### config.mk
export PLATFORM = asap7
export DESIGN_NAME = mem_access_stage
export DESIGN_NICKNAME = d
export VERILOG_FILES = /design/src/rtl/mem_access_stage.sv
export SDC_FILE = /design/constraint.sdc
export NUM_CORES = 1
export LEC_CHECK = 0
export BUFFER_PORTS_ARGS = -buffer_cell BUFx2_ASAP7_75t_R
export CAP_MARGIN = 0
export CORE_MARGIN = 1
export CORE_UTILIZATION = 45
export CORNER = WC
export DETAILED_ROUTE_END_ITERATION = 6
export GPL_ROUTABILITY_DRIVEN = 0
export MAX_ROUTING_LAYER = M5
export PLACE_DENSITY = 0.75
export SLEW_MARGIN = 15
export SYNTH_ARGS = -nofsm -noshare
export SYNTH_HDL_FRONTEND = slang
export SYNTH_SLANG_ARGS = --single-unit
### constraint.sdc
# times in ps, capacitances in fF
create_clock -name clock -period 395 [get_ports clock]
set_clock_uncertainty 5 [all_clocks]
set_input_delay 19.75 -clock clock [delete_from_list [all_inputs] [get_ports clock]]
set_output_delay 19.75 -clock clock [all_outputs]
set_load 10 [all_outputs]
### src/rtl/mem_access_stage.sv
// rtl/mem_access_stage.sv - MEM stage: req/ack data-memory access, pipeline stall, MEM/WB register
// Optional ack timeout abort enabled by defining MEM_ACK_TIMEOUT_EN.
module mem_access_stage #(
  parameter int DATA_W      = 16,
  parameter int REG_W       = 3,
  parameter int ACK_TIMEOUT = 15
) (
  input  logic              clock,
  input  logic              reset,
  input  logic [DATA_W-1:0] mem_alu_out,
  input  logic [DATA_W-1:0] mem_reg2_val,
  input  logic [REG_W-1:0]  mem_fwd_reg,
  input  logic [DATA_W-1:0] mem_lb_const,
  input  logic              mem_mem_read,
  input  logic              mem_mem_write,
  input  logic [1:0]        mem_memtoreg,
  input  logic              mem_regwrite,
  output logic              dmem_req,
  output logic              dmem_we,
  output logic [DATA_W-1:0] dmem_addr,
  output logic [DATA_W-1:0] dmem_wdata,
  input  logic [DATA_W-1:0] dmem_rdata,
  input  logic              dmem_ack,
  output logic              mem_stall,
  output logic [DATA_W-1:0] wb_data,
  output logic [REG_W-1:0]  wb_fwd_reg,
  output logic              wb_regwrite,
  output logic              dmem_err
);

  typedef enum logic {IDLE, BUSY} state_t;

  state_t            state_q, state_d;
  logic              access, is_load, timeout, stall_raw;
  logic [DATA_W-1:0] sel_data, done_data;

  assign access  = mem_mem_read | mem_mem_write;
  assign is_load = mem_mem_read & ~mem_mem_write;

  always_comb begin
    sel_data = (mem_memtoreg == 2'd2) ? mem_lb_const : mem_alu_out;
    done_data = sel_data;
    if (is_load && mem_memtoreg == 2'd1) done_data = dmem_rdata;
  end

`ifdef MEM_ACK_TIMEOUT_EN
  localparam logic [3:0] TIMEOUT_CNT = 4'(ACK_TIMEOUT);
  logic [3:0] cnt_q;
  logic       err_q;

  assign timeout  = (state_q == BUSY) && !dmem_ack && (cnt_q == TIMEOUT_CNT);
  assign dmem_err = err_q;

  always_ff @(posedge clock or posedge reset) begin
    if (reset) begin
      cnt_q <= 4'd0;
      err_q <= 1'b0;
    end else begin
      if (state_q == BUSY && !dmem_ack && !timeout) cnt_q <= cnt_q + 4'd1;
      else cnt_q <= 4'd0;
      if (timeout) err_q <= 1'b1;
    end
  end
`else
  assign timeout  = 1'b0;
  assign dmem_err = 1'b0;
`endif

  always_comb begin
    state_d   = state_q;
    stall_raw = 1'b0;
    case (state_q)
      IDLE: begin
        if (access) begin
          stall_raw = 1'b1;
          state_d   = BUSY;
        end
      end
      BUSY: begin
        if (dmem_ack || timeout) state_d = IDLE;
        else stall_raw = 1'b1;
      end
      default: state_d = IDLE;
    endcase
  end

  // Gate with reset so the upstream pipeline is released the instant reset asserts.
  assign mem_stall = stall_raw & ~reset;

  always_ff @(posedge clock or posedge reset) begin
    if (reset) begin
      state_q     <= IDLE;
      dmem_req    <= 1'b0;
      dmem_we     <= 1'b0;
      dmem_addr   <= '0;
      dmem_wdata  <= '0;
      wb_data     <= '0;
      wb_fwd_reg  <= '0;
      wb_regwrite <= 1'b0;
    end else begin
      state_q <= state_d;
      case (state_q)
        IDLE: begin
          if (access) begin
            dmem_req    <= 1'b1;
            dmem_we     <= mem_mem_write;
            dmem_addr   <= mem_alu_out;
            dmem_wdata  <= mem_reg2_val;
            wb_regwrite <= 1'b0;
          end else begin
            wb_data     <= sel_data;
            wb_fwd_reg  <= mem_fwd_reg;
            wb_regwrite <= mem_regwrite;
          end
        end
        BUSY: begin
          if (dmem_ack) begin
            dmem_req    <= 1'b0;
            wb_data     <= done_data;
            wb_fwd_reg  <= mem_fwd_reg;
            wb_regwrite <= mem_regwrite;
          end else begin
            // Bubble while waiting; a timeout additionally drops the request.
            if (timeout) dmem_req <= 1'b0;
            wb_regwrite <= 1'b0;
          end
        end
        default: dmem_req <= 1'b0;
      endcase
    end
  end

endmodule

# Word level (Yosys, flattened, before mapping)
# Index checks and enable logic that the tools add are counted.
# Widths: inputs -> output; s select.
# word_totals
reg_bits	55
in_bits	75
output_inout_bits	56
word_cells	40
# classes
n_eq_ne	5
n_mux	17
bitwise_logic	6
reduce_logical	4
# ops
cell	n
$mux 16	4
$pmux 16 s2	1
$mux 1	6
$mux 3	2
$ne 2x2->1 const B	3
$pmux 1 s2	3
$pmux 3 s2	1
$reduce_and 2->1	3
$not 1->1	3
$and 1x1->1	2
$eq 2x1->1 const B	1
$eq 2x2->1 const B	1
$logic_and 1x1->1	1
$or 1x1->1	1

# Longest topological paths before layout
# Gate-level depths: netlist of run 1.
# depth
word_depth	6
ltp_mapped	6
depth_no_buf	4

# Least setup slack after synthesis of run 1
# Ideal clock, no wire load.
# synth_path
kind	input-to-output
start	input reset
end	output mem_stall
arrival_time_ps	397.4
required_time_ps	370.2
path_slack_ps	-27.2
stages	2
n_path_buf	0
cell_sequence	INVx1 -> AND2x2
# synth_between
elab_chain_cells	2
# synth_rtl
item	line_no	rtl
start: declaration	9	input logic reset,
$not 1->1	88	assign mem_stall = stall_raw & ~reset;
$and 1x1->1	88	
end: declaration	24	output logic mem_stall,
# Every way passes these cells.

# Worst setup path in the final report of run 1
# layout_path
start	register state_q
end	output mem_stall
# layout_between
elab_chain_cells	3
# layout_rtl
item	line_no	rtl
start: declaration	33	state_t state_q, state_d;
start signal: assignment	101	state_q <= state_d;
$not 1->1 (no source line)	-	
$pmux 1 s2 *	72	case (state_q)
$and 1x1->1 *	88	
# Every way passes the cells marked *; elsewhere a longest branch is shown, timed or not.

==> results.txt, run 1 <==
----------------------------------------------------
[Place]
  Area of placed instances ... ~55 sq um
  Worst setup slack before clock tree synthesis ... 23.3 ps
  Dpl hpwl ... slightly above 800 um
  I/O Buffers ... around 130

[Final layout]
  Fill cells ... 451
  Fraction of final layout cells sized beyond drive strength 1 ... 0.593
  Commonest non-fill, non-tap cells in the layout ... BUFx2_ASAP7_75t_R (297), INVx1_ASAP7_75t_R (58), DFFASRHQNx1_ASAP7_75t_R (55), TIEHIx1_ASAP7_75t_R (55), OA21x2_ASAP7_75t_R (53)
  FF/Latch Area ... about 21 sq um
  Core occupancy in the finished layout ... 0.757
  Largest registers ... dmem_addr x16, dmem_wdata x16, wb_data x16
  Area used by multi-input combinational logic ... roughly 17 sq um
  Net count reported at finish ... approximately 700
  Most common cell after layout, fill and taps aside ... BUFx2_ASAP7_75t_R
  Non-Filler Cell Area, Final ... slightly below 70 sq um
  Antenna Cells ... 0
  Area Growth Syn to Fin ... 63.3%

[Worst setup path]
  Highest fanout seen on the critical path ... 2
  Arrival time of data at the critical path endpoint ... around 370 ps
  Startpoint type of the worst setup path ... flip-flop
  Critical path start-end classification ... flip-flop to primary output
  Crit. End Element ... primary output
  CP Data Required Time ... ~370 ps

[Hold path]
  Min-Delay Path Class ... input port to flip-flop

[Yosys]
  Total standard cell area after synthesis ... 42.3 sq um
  Number of synthesized register bits ... 55
  Cell taking the most area after synthesis ... DFFASRHQNx1_ASAP7_75t_R
  Count of yosys warnings during synthesis ... 1
  Top cell type's share of synthesized area ... 0.493
  Leading cell types by total area after synthesis ... DFFASRHQNx1_ASAP7_75t_R (49%), OA21x2_ASAP7_75t_R (13%), NAND2x1_ASAP7_75t_R (7.2%), INVx1_ASAP7_75t_R (6.2%), AO221x1_ASAP7_75t_R (5.5%)
  Sequential fraction of the synthesis area ... 0.493
  Mean instance size in the synthesized netlist ... approximately 0.14 sq um
  Instance count of the mapped netlist ... 303
  Count of cell types in the netlist ... 20

[Detailed routing]
  Via density ... between 5 and 6
  Via count ... around 4.2k
  DRC violation count after routing ... 0
  M4 layer wire length in the routed design ... 140 um
  Total Wirelength ... approximately 1.2 mm
  Drt first pass iters ... 4
  Detail Route Antenna Nets ... 0
  Initial detailed-routing violation count ... 94
  Detailed-route wire length per cell ... around 1.7 um
  Wire length the detailed router placed on M2 ... approximately 380 um
  M3 WL ... roughly 630 um

[Clock tree]
  # H-tree levels ... 2
  Clk slew on worst S/H paths ... between 80 and 90 ps
  Clk root buf ... BUFx2_ASAP7_75t_R
  Clock insertion delay at the later pin of the skew report ... between 90 and 100 ps
  Clock sink count ... 55
  Number of buffers created by CTS ... 5
  TritonCTS clock tree ... built
  Clock tree buffer depth ... 2

[STA]
  Final setup slack of the worst path ... a little over 0.6 ps
  Setup repair after global routing missed its margin ... yes
  Count of final hold-check violations ... 0
  Share of the clock period used by the worst path after layout ... 0.998
  Final Critical Period ... around 390 ps
  Final count of negative-setup-slack endpoints ... 0
  Worst slack on hold paths ... 3.69 ps
  Final count of pins violating max slew ... 0
  Fmax achieved ... around 2500 MHz
  Slew at the pin closest to its max-slew limit ... 172 ps
  Relative slew slack ... 0.463

[Global route]
  Largest net degree at the start of global routing ... between 50 and 60
  Tot GR Track Use ... 0.135
  Global-route wire length before repair ... 1.82 mm
  Number of global-route vias before repair ... a little under 4k
  Overflow left after global routing ... 0

[Floorplanning]
  Initial Util ... 0.463
  Standard-cell row count ... 35
  Core area ... about 90 sq um
  Total I/O pin count ... roughly 130
  Height of the die ... 11.7 um
  Die Area ... 137 sq um
  Die width ... around 12 um

[Job]
  Max Cap Viol ... 0

[Pwr]
  Total power ... roughly 0.0005 W
  Areal power density over the cells ... around 7200 nW/um^2
  Worst voltage drop across the vdd grid ... around 2.7 mV
  Leak Pwr ... around 670 nW

[Outcome]
  Run status ... finished, final reports clean

----------------------------------------------------
==> power by group <==
part	leakage [nW]	internal, W	switching [W]
Sequential	139	0.000149	0.0000154
Clock	12.1	0.0000208	0.0000438
Combinational	515	0.000103	0.000167
Total	666	0.000273	0.000227
==> what timing repair did <==
action / CTS / global route
endpoints found under the setup margin: 1 / 24
setup buffers: 2 / 2
pin swaps: 1 / 1
hold buffers: 111 / 46
cloned: 0 / 0
endpoints found under the hold margin: 54 / 33
gates resized for setup: 6 / 7
==> stage by stage <==
| step | TNS, ps | instances |
|---|---|---|
| final | 0 | 714 |
| after global routing | -13.7 | 714 |
| after CTS | 0 | 664 |
| after detailed placement | 0 | 543 |
| after global placement | 0 | 543 |
| after floorplan | 0 | 357 |
==> worst paths after layout <==
| kind | slack, ps | endpoint | startpoint | cells after the start |
|---|---|---|---|---|
| worst max-delay path | 0.6 | mem_stall | state_q$_DFF_PP0_ | 5 |
| worst min-delay path | 4 | wb_data[14]$_DFFE_PP0P_ | mem_alu_out[14] | 4 |
| worst max register to register | 11 | wb_data[3]$_DFFE_PP0P_ | state_q$_DFF_PP0_ | 5 |
| worst min register to register | 81 | dmem_req$_DFFE_PP0P_ | dmem_req$_DFFE_PP0P_ | 1 |
| max in group asynchronous | 201 | wb_data[6]$_DFFE_PP0P_ | reset | 8 |
| min in group asynchronous | 27 | dmem_we$_DFFE_PP0P_ | reset | 6 |
==> cell type report <==
class / instances / area share
flip-flops and latches: 55 / 0.302
well taps: 70 / 0.0295
repair buffers: 302 / 0.332
multi-input cells: 163 / 0.249
clock buffers: 6 / 0.00780
inverters: 60 / 0.0386
tie cells: 56 / 0.0354
clock inverters: 2 / 0.00654
==> cell usage after synthesis <==
| library cell | number |
|---|---|
| TIEHIx1_ASAP7_75t_R | 1 |
| BUFx2_ASAP7_75t_R | 16 |
| OA21x2_ASAP7_75t_R | 53 |
| INVx1_ASAP7_75t_R | 60 |
| BUFx6f_ASAP7_75t_R | 2 |
| AOI21x1_ASAP7_75t_R | 1 |
| NOR2x1_ASAP7_75t_R | 1 |
| TIELOx1_ASAP7_75t_R | 1 |
| AO22x2_ASAP7_75t_R | 10 |
| AO221x1_ASAP7_75t_R | 16 |
| AO22x1_ASAP7_75t_R | 6 |
| DFFASRHQNx1_ASAP7_75t_R | 55 |
| AO21x1_ASAP7_75t_R | 4 |
| AND4x1_ASAP7_75t_R | 1 |
| OR3x2_ASAP7_75t_R | 1 |
| OR3x1_ASAP7_75t_R | 16 |
| AND2x2_ASAP7_75t_R | 2 |
| NAND2x1_ASAP7_75t_R | 35 |
| AND3x1_ASAP7_75t_R | 17 |
| BUFx3_ASAP7_75t_R | 5 |
==> layer usage <==
layer	GRT usage	part of all wire
M6	-	0
M2	0.208	0.31
M3	0.222	0.52
M4	0.0353	0.12
M5	0.0405	0.051
M7	-	0
==> critical path, stage by stage (launching register included) <==
cell	delay (ps)
DFFASRHQNx1_ASAP7_75t_R	120
BUFx3_ASAP7_75t_R	42
AND3x4_ASAP7_75t_R	38
NOR2x2_ASAP7_75t_R	18
AND2x4_ASAP7_75t_R	31
BUFx12f_ASAP7_75t_R	28
==> logic make-up after synthesis <==
logic type | share of synthesized area
simple gates | 0.152
other cells | 0.00207
buf+inv | 0.107
flops | 0.493
compound gates | 0.247
Power figures use the tool's default switching activity.
==> inputs of run 2 (changes only) <==
- CTS_BUF_LIST: unset -> BUFx2_ASAP7_75t_R
==> run 2 against run 1 <==
Effect of this change:
- die area unchanged
- cell count decreased by 0.56%
- largest power group unchanged
- via count rose by 0.77%
- sequential power is essentially flat
- cell area is 1.1% lower
- critical path type unchanged
- maximum frequency about the same
- non-clock buffer count is 4 lower
- count of clock-buffer cells in the layout shrank 1
- clock power shrank 8.5%
- worst hold slack worse by 0.62 ps
==> results.txt, run 2 (synthesis gave the netlist of run 1 again) <==
----------------------------------------------------
[Clock tree]
  # H-tree levels ... 2 (unchanged)
  Number of buffers created by CTS ... 5 (unchanged)
  Clock insertion delay at the later pin of the skew report ... 90 ps (about the same)
  Clock tree buffer depth ... 2 (unchanged)
  Clock sink count ... 55 (unchanged)
  TritonCTS clock tree ... built
  Clk slew on worst S/H paths ... 82 ps (about the same)
  Clk root buf ... BUFx2_ASAP7_75t_R

[Worst setup path]
  Slowest cell on the critical path ... DFFASRHQNx1_ASAP7_75t_R
  End of the worst register-to-register path ... wb_data[8]$_DFFE_PP0P_
  CP Data Required Time ... 370 ps (about the same)
  Largest incremental delay on the critical path ... 120 ps (about the same)
  Critical path start-end classification ... flip-flop to primary output
  Cell family contributing the most delay on the critical path ... flip-flops
  Highest fanout seen on the critical path ... 2 (unchanged)
  Number of gates on the worst path with buffers counted ... 5 (unchanged)
  Worst-path cell chain ... BUFx3 > AND3x4 > NOR2x2 > AND2x4 > BUFx12f
  Arrival time of data at the critical path endpoint ... 370 ps (about the same)
  Crit. End Element ... primary output
  Reg2Reg Depth ... 5 (unchanged)
  Startpoint type of the worst setup path ... flip-flop
  Reg2reg start ... state_q$_DFF_PP0_
  Worst R2R Setup Slack ... 12 ps (about the same)
  Worst path buffer plus inverter count ... 2 (unchanged)

[Global route]
  Largest net degree at the start of global routing ... 56 (unchanged)
  Tot GR Track Use ... 0.134 (-0.000650)
  Global-route wire length before repair ... 1.81 mm (-0.55%)
  Number of global-route vias before repair ... 3,915 (unchanged)
  Overflow left after global routing ... 0 (unchanged)

[STA]
  Final Critical Period ... 395 ps (+0.256 ps)
  Final count of pins violating max slew ... 0 (unchanged)
  Relative slew slack ... 0.225 (-0.237)
  Share of the clock period used by the worst path after layout ... 0.999 (about the same)
  Fmax achieved ... 2530 MHz (about the same)
  Setup repair after global routing missed its margin ... yes
  Slew at the pin closest to its max-slew limit ... 248 ps (+76.0 ps)
  Count of final hold-check violations ... 0 (unchanged)
  Final count of negative-setup-slack endpoints ... 0 (unchanged)

[Final layout]
  Fraction of final layout cells sized beyond drive strength 1 ... 0.591 (-0.00254)
  Commonest non-fill, non-tap cells in the layout ... BUFx2_ASAP7_75t_R (295), INVx1_ASAP7_75t_R (58), DFFASRHQNx1_ASAP7_75t_R (55), TIEHIx1_ASAP7_75t_R (55), OA21x2_ASAP7_75t_R (53)
  Largest registers ... dmem_addr x16, dmem_wdata x16, wb_data x16
  Most common cell after layout, fill and taps aside ... BUFx2_ASAP7_75t_R
  Antenna Cells ... 0 (unchanged)
  FF/Latch Area ... 20.8 sq um (unchanged)
  Net count reported at finish ... 714 (-0.56%)
  Area used by multi-input combinational logic ... 17.2 sq um (unchanged)
  Non-Filler Cell Area, Final ... 68.4 sq um (-1.1%)
  Area Growth Syn to Fin ... 61.6%
  Fill cells ... 459 (+1.8%)

[Hold path]
  Capture endpoint of the worst hold path ... wb_data[14]$_DFFE_PP0P_
  Min-Delay Path Class ... input port to flip-flop
  Worst hold path startpoint ... mem_alu_out[14]
  Cell count of the worst hold path ... 4 (unchanged)

[Floorplanning]
  Die Area ... 137 sq um (unchanged)
  Initial Util ... 0.463 (unchanged)
  Total I/O pin count ... 131 (unchanged)
  Die width ... 11.7 um (unchanged)
  Standard-cell row count ... 35 (unchanged)
  Height of the die ... 11.7 um (unchanged)
  Core area ... 91.3 sq um (unchanged)

[Detailed routing]
  Initial detailed-routing violation count ... 102 (+8.5%)
  Drt first pass iters ... 2 (-2)
  DRC violation count after routing ... 0 (unchanged)
  Via density ... 5.91 (+1.3%)
  Detail Route Antenna Nets ... 0 (unchanged)
  Total Wirelength ... 1.22 mm (+0.41%)
  Via count ... 4,197 (+0.77%)
  Detailed-route wire length per cell ... 1.71 um (+0.98%)

[Pwr]
  Leak Pwr ... 651 nW (-2.3%)
  Areal power density over the cells ... 7210 nW/um^2 (-0.26%)
  Total power ... 0.000493 W (-1.4%)
  Worst voltage drop across the vdd grid ... 2.67 mV (-0.57%)

[Place]
  I/O Buffers ... 129 (unchanged)
  Dpl hpwl ... 817 um (unchanged)
  Area of placed instances ... 55.3 sq um (unchanged)

[Outcome]
  Run status ... finished, final reports clean

[Job]
  Max Cap Viol ... 0 (unchanged)

----------------------------------------------------
==> run 2: report_power, final <==
part / internal, W / leakage (nW) / switching, W
clock: 0.0000147 / 9.55 / 0.0000444
combinational: 0.000102 / 502 / 0.000167
sequential: 0.000149 / 139 / 0.0000154
==> run 2: worst max-delay path by stage <==
| stage | from | to |
|---|---|---|
| 6_report | state_q$_DFF_PP0_ | mem_stall |
| 2_1_floorplan | state_q$_DFF_PP0_ | wb_data[0]$_DFFE_PP0P_ |
| 3_5_place_dp | state_q$_DFF_PP0_ | wb_data[10]$_DFFE_PP0P_ |
| 3_3_place_gp | state_q$_DFF_PP0_ | wb_data[9]$_DFFE_PP0P_ |
| 5_1_grt | state_q$_DFF_PP0_ | mem_stall |
| 4_1_cts | state_q$_DFF_PP0_ | mem_stall |
==> run 2: repair_timing <==
| action | 4_1_cts | 5_1_grt |
|---|---|---|
| cloned | 0 | 0 |
| setup endpoints to repair | 1 | 19 |
| resized for setup | 6 | 7 |
| endpoints found under the hold margin | 61 | 20 |
| hold buffers | 111 | 44 |
| setup buffers | 2 | 2 |
| pin swaps | 1 | 1 |
==> run 2: cell type report <==
| type | count | area share |
|---|---|---|
| Sequential cell | 55 | 0.305 |
| Clock buffer | 5 | 0.00533 |
| Inverter | 60 | 0.0390 |
| Timing Repair Buffer | 298 | 0.326 |
| Tap cell | 70 | 0.0299 |
| Multi-Input combinational cell | 163 | 0.251 |
| Clock inverter | 3 | 0.00746 |
| Tie cell | 56 | 0.0358 |
==> run 2: per-layer routing <==
| metal | part of all wire | up-vias | routed length, um | track usage |
|---|---|---|---|---|
| M7 | 0 | - | 0 | - |
| M6 | 0 | 0 | 0 | - |
| M3 | 0.51 | 311 | 622 | 0.222 |
| M5 | 0.054 | 0 | 66 | 0.0399 |
| M4 | 0.11 | 76 | 134 | 0.0350 |
| M1 | - | 1613 | - | - |
| M2 | 0.32 | 2197 | 393 | 0.206 |
==> run 2: worst register-to-register path: stages (launching register included) <==
cell and delay, ps:
DFFASRHQNx1_ASAP7_75t_R 120, INVx2_ASAP7_75t_R 27, AND4x2_ASAP7_75t_R 89, AO221x1_ASAP7_75t_R 59, BUFx2_ASAP7_75t_R 29, AO22x2_ASAP7_75t_R 29
==> run 2: stage by stage <==
step	instances	hold slack (ps)	util	worst slack (ps)	TNS (ps)
5_1_grt	710	1.36	0.749	-13.7	-13.7
3_3_place_gp	543	44.0	0.606	32.4	0
3_5_place_dp	543	44.2	0.606	23.3	0
4_1_cts	664	-9.90	0.708	3.67	0
6_report	710	3.08	0.749	0.367	0
2_1_floorplan	357	17.4	-	47.6	0
==> inputs of run 3 (changes only) <==
- ABC_AREA: unset -> 1
- PLACE_DENSITY: 0.75 -> 0.74
==> run 3 against run 2 <==
Effect of this change:
- power decreased by 3.0%
- synthesized cell count grew 17%
- setup slack better by 4.5 ps
- critical endpoint unchanged
- critical path type unchanged
==> results.txt, run 3 <==
----------------------------------------------------
[Outcome]
  Run status ... finished, final reports clean

[Global route]
  Global-route wire length before repair ... 1.88 mm (+4.1%)
  Largest net degree at the start of global routing ... 56 (unchanged)
  Number of global-route vias before repair ... 4,103 (+4.8%)
  Tot GR Track Use ... 0.129 (-0.00577)
  Overflow left after global routing ... 0 (unchanged)

[Hold path]
  Cell count of the worst hold path ... 5 (+1)
  Capture endpoint of the worst hold path ... dmem_wdata[9]$_DFFE_PP0P_
  Worst hold path startpoint ... mem_reg2_val[9]
  Min-Delay Path Class ... input port to flip-flop

[Detailed routing]
  Detail Route Antenna Nets ... 0 (unchanged)
  DRC violation count after routing ... 0 (unchanged)
  Total Wirelength ... 1.27 mm (+4.4%)
  M4 layer wire length in the routed design ... 107 um (-20%)
  M3 WL ... 671 um (+7.9%)
  Max layer used ... M5
  Via density ... 5.59 (-5.4%)
  Via count ... 4,400 (+4.8%)
  Initial detailed-routing violation count ... 91 (-11%)
  Detailed-route wire length per cell ... 1.61 um (-5.8%)
  Drt first pass iters ... 3 (+1)
  Wire length the detailed router placed on M2 ... 436 um (+11%)

[STA]
  Final count of negative-setup-slack endpoints ... 0 (unchanged)
  Share of the clock period used by the worst path after layout ... 0.988 (-0.0113)
  Final Critical Period ... 390 ps (-4.48 ps)
  Relative slew slack ... 0.209 (-0.0162)
  Sum Neg Setup Slack ... 0 ps (unchanged)
  Slew at the pin closest to its max-slew limit ... 253 ps (+5.17 ps)
  Fmax achieved ... 2560 MHz (+1.1%)
  Count of final hold-check violations ... 0 (unchanged)
  Final count of pins violating max slew ... 0 (unchanged)
  Setup repair after global routing missed its margin ... yes

[Job]
  Max Cap Viol ... 0 (unchanged)

[Pwr]
  Clk pwr share ... 0.120 (about the same)
  Leak Pwr ... 716 nW (+10%)
  Areal power density over the cells ... 6530 nW/um^2 (-9.4%)
  Sequential cell fraction of total power ... 0.325 (-0.008)
  Total power ... 0.000479 W (-3.0%)
  Net Sw Power ... 0.000234 W (+3.3%)
  Cell-internal power ... 0.000243 W (-8.4%)
  Fraction of power spent switching nets ... 0.490 (+0.0299)
  Worst voltage drop across the vdd grid ... 3.85 mV (+44%)
  Proportion of power drawn by combinational gates ... 0.555 (+0.008)

[Yosys]
  Synth cell count leaders ... INVx1_ASAP7_75t_R (78), OAI21x1_ASAP7_75t_R (68), DFFASRHQNx1_ASAP7_75t_R (55)
  Most common cell in the netlist ... INVx1_ASAP7_75t_R
  Cell taking the most area after synthesis ... DFFASRHQNx1_ASAP7_75t_R
  Instance count of the mapped netlist ... 355 (+17%)
  Commonest register cell after synthesis ... DFFASRHQNx1_ASAP7_75t_R
  Number of synthesized register bits ... 55 (unchanged)
  Leading cell types by total area after synthesis ... DFFASRHQNx1_ASAP7_75t_R (45%), OAI21x1_ASAP7_75t_R (17%), INVx1_ASAP7_75t_R (7.4%), AND3x1_ASAP7_75t_R (6.1%), AO21x1_ASAP7_75t_R (6.1%)
  Count of cell types in the netlist ... 19 (-5.0%)
  Top cell type's share of synthesized area ... 0.451 (-0.0412)
  Mean instance size in the synthesized netlist ... 0.130 sq um (-6.9%)
  Sequential fraction of the synthesis area ... 0.451 (-0.0412)
  Fraction of registers with async set/reset ... 1.00 (unchanged)
  Total standard cell area after synthesis ... 46.2 sq um (+9.1%)
  Count of yosys warnings during synthesis ... 1 (unchanged)

[Final layout]
  Most common cell after layout, fill and taps aside ... BUFx2_ASAP7_75t_R
  Area Growth Syn to Fin ... 58.6%
  Non-Filler Cell Area, Final ... 73.2 sq um (+7.1%)
  Largest registers ... dmem_addr x16, dmem_wdata x16, wb_data x16
  Final std cells w/o fill ... 787 (+11%)
  Fraction of final layout cells sized beyond drive strength 1 ... 0.509 (-0.0815)
  Fill cells ... 512 (+12%)
  Antenna Cells ... 0 (unchanged)
  Net count reported at finish ... 787 (+10%)
  Commonest non-fill, non-tap cells in the layout ... BUFx2_ASAP7_75t_R (312), INVx1_ASAP7_75t_R (76), OAI21x1_ASAP7_75t_R (68)

[Worst setup path]
  Largest incremental delay on the critical path ... 110 ps (-11 ps)
  Highest fanout seen on the critical path ... 2 (unchanged)
  End of the worst register-to-register path ... wb_data[6]$_DFFE_PP0P_
  CP startpoint ... state_q$_DFF_PP0_
  Reg2Reg Depth ... 8 (+3)
  Arrival time of data at the critical path endpoint ... 365 ps (-4 ps)
  Crit. End Element ... primary output
  Startpoint type of the worst setup path ... flip-flop
  Reg2reg start ... state_q$_DFF_PP0_
  Critical path start-end classification ... flip-flop to primary output
  Slowest cell on the critical path ... DFFASRHQNx1_ASAP7_75t_R
  CP Data Required Time ... 370 ps (about the same)
  Worst-path cell chain ... INVx2 > NAND2x2 > OAI21x1 > BUFx10 > NOR2x2 > BUFx6f
  Worst R2R Setup Slack ... 13 ps (about the same)

[Floorplanning]
  Die Area ... 147 sq um (+7.5%)
  Height of the die ... 12.1 um (+3.7%)
  Total I/O pin count ... 131 (unchanged)
  Standard-cell row count ... 37 (+5.7%)
  Core area ... 101 sq um (+10%)
  Die width ... 12.1 um (+3.7%)
  Initial Util ... 0.458 (-0.00550)

[Place]
  Area of placed instances ... 58.8 sq um (+6.3%)
  I/O Buffers ... 129 (unchanged)
  Dpl hpwl ... 805 um (-1.5%)
  Placed Cells incl. Taps ... 601 (+11%)

[Clock tree]
  Clk slew on worst S/H paths ... 78 ps (-3 ps)
  TritonCTS clock tree ... built
  Clock tree buffer depth ... 2 (unchanged)
  # H-tree levels ... 2 (unchanged)
  Number of buffers created by CTS ... 5 (unchanged)
  Clock insertion delay at the later pin of the skew report ... 91 ps (about the same)
  Clock sink count ... 55 (unchanged)
  Clk root buf ... BUFx2_ASAP7_75t_R

----------------------------------------------------
run 3: cell count changes after synthesis, sizes merged, moves of 15 or more:
cell	delta
AND3	+15
AO21	+28
AO22	-16
AO221	-16
INV	+34
NAND2	-27
NOR2	+34
OA21	-51
OAI21	+68
OR3	-17
run 3: power by group through the flow:
stage	combinational [W]	clock [W]	sequential, W
after global placement	0.000235	0	0.000158
after global routing	0.000275	0.0000617	0.000157
after detailed placement	0.000237	0	0.000159
after floorplan	0.000191	0	0.000157
final	0.000265	0.0000576	0.000156
after CTS	0.000256	0.0000586	0.000155
run 3: critical path: cells and delay by family, from the launching register on:
| kind | cells | cell delay [ps] |
|---|---|---|
| AO/OA/AOI/OAI | 1 | 23 |
| AND/OR/NAND/NOR | 2 | 39 |
| buffers and inverters | 3 | 100 |
| flip-flops | 1 | 110 |
run 3: kinds of logic after synthesis:
| kind of cell | Yosys count | synth area share |
|---|---|---|
| other | 2 | 0.00189 |
| DFF | 55 | 0.451 |
| AOI/OAI and AO/OA | 102 | 0.237 |
| and+or+nand+nor | 80 | 0.167 |
| buffers and inverters | 116 | 0.143 |
run 3: final cells by class:
class / count / area, sq um / share of cell area
inverter: 94 / 4.39 / 0.0599
tap: 74 / 2.16 / 0.0295
multi-input combinational: 182 / 18.8 / 0.256
tie: 56 / 2.45 / 0.0334
timing repair buffer: 318 / 24.0 / 0.328
clock inverter: 2 / 0.204 / 0.00279
clock buffer: 6 / 0.437 / 0.00597
sequential: 55 / 20.8 / 0.285
run 3: routing by layer:
metal | track usage | vias up
M6 | - | 0
M1 | - | 1739
M2 | 0.209 | 2305
M3 | 0.213 | 290
M7 | - | -
M4 | 0.0293 | 66
M5 | 0.0292 | 0
run 3: metrics by stage:
stage | setup slack (ps) | hold slack, ps | util
floorplan | 31.9 | 23.5 | -
global placement | 22.0 | 49.4 | 0.583
detailed placement | 12.8 | 49.8 | 0.583
CTS | -8.78 | -38.0 | 0.686
global route | -13.3 | 1.33 | 0.726
finish | 4.84 | 8.22 | 0.726
run 3: repair_timing:
| item | 4_1_cts | 5_1_grt |
|---|---|---|
| pin swaps | 1 | 1 |
| endpoints found under the setup margin | 16 | 24 |
| hold endpoints to repair | 109 | 39 |
| setup buffers | 5 | 1 |
| hold buffers | 125 | 45 |
| gates resized for setup | 6 | 7 |
run 3: how the worst max path moves through the flow:
| stage | depth (start not counted) | slack, ps | end |
|---|---|---|---|
| 5_1_grt | 6 | -13 | mem_stall |
| 3_3_place_gp | 6 | 22 | wb_data[0]$_DFFE_PP0P_ |
| 6_report | 6 | 5 | mem_stall |
| 3_5_place_dp | 6 | 13 | wb_data[6]$_DFFE_PP0P_ |
| 2_1_floorplan | 6 | 32 | mem_stall |
| 4_1_cts | 6 | -9 | mem_stall |
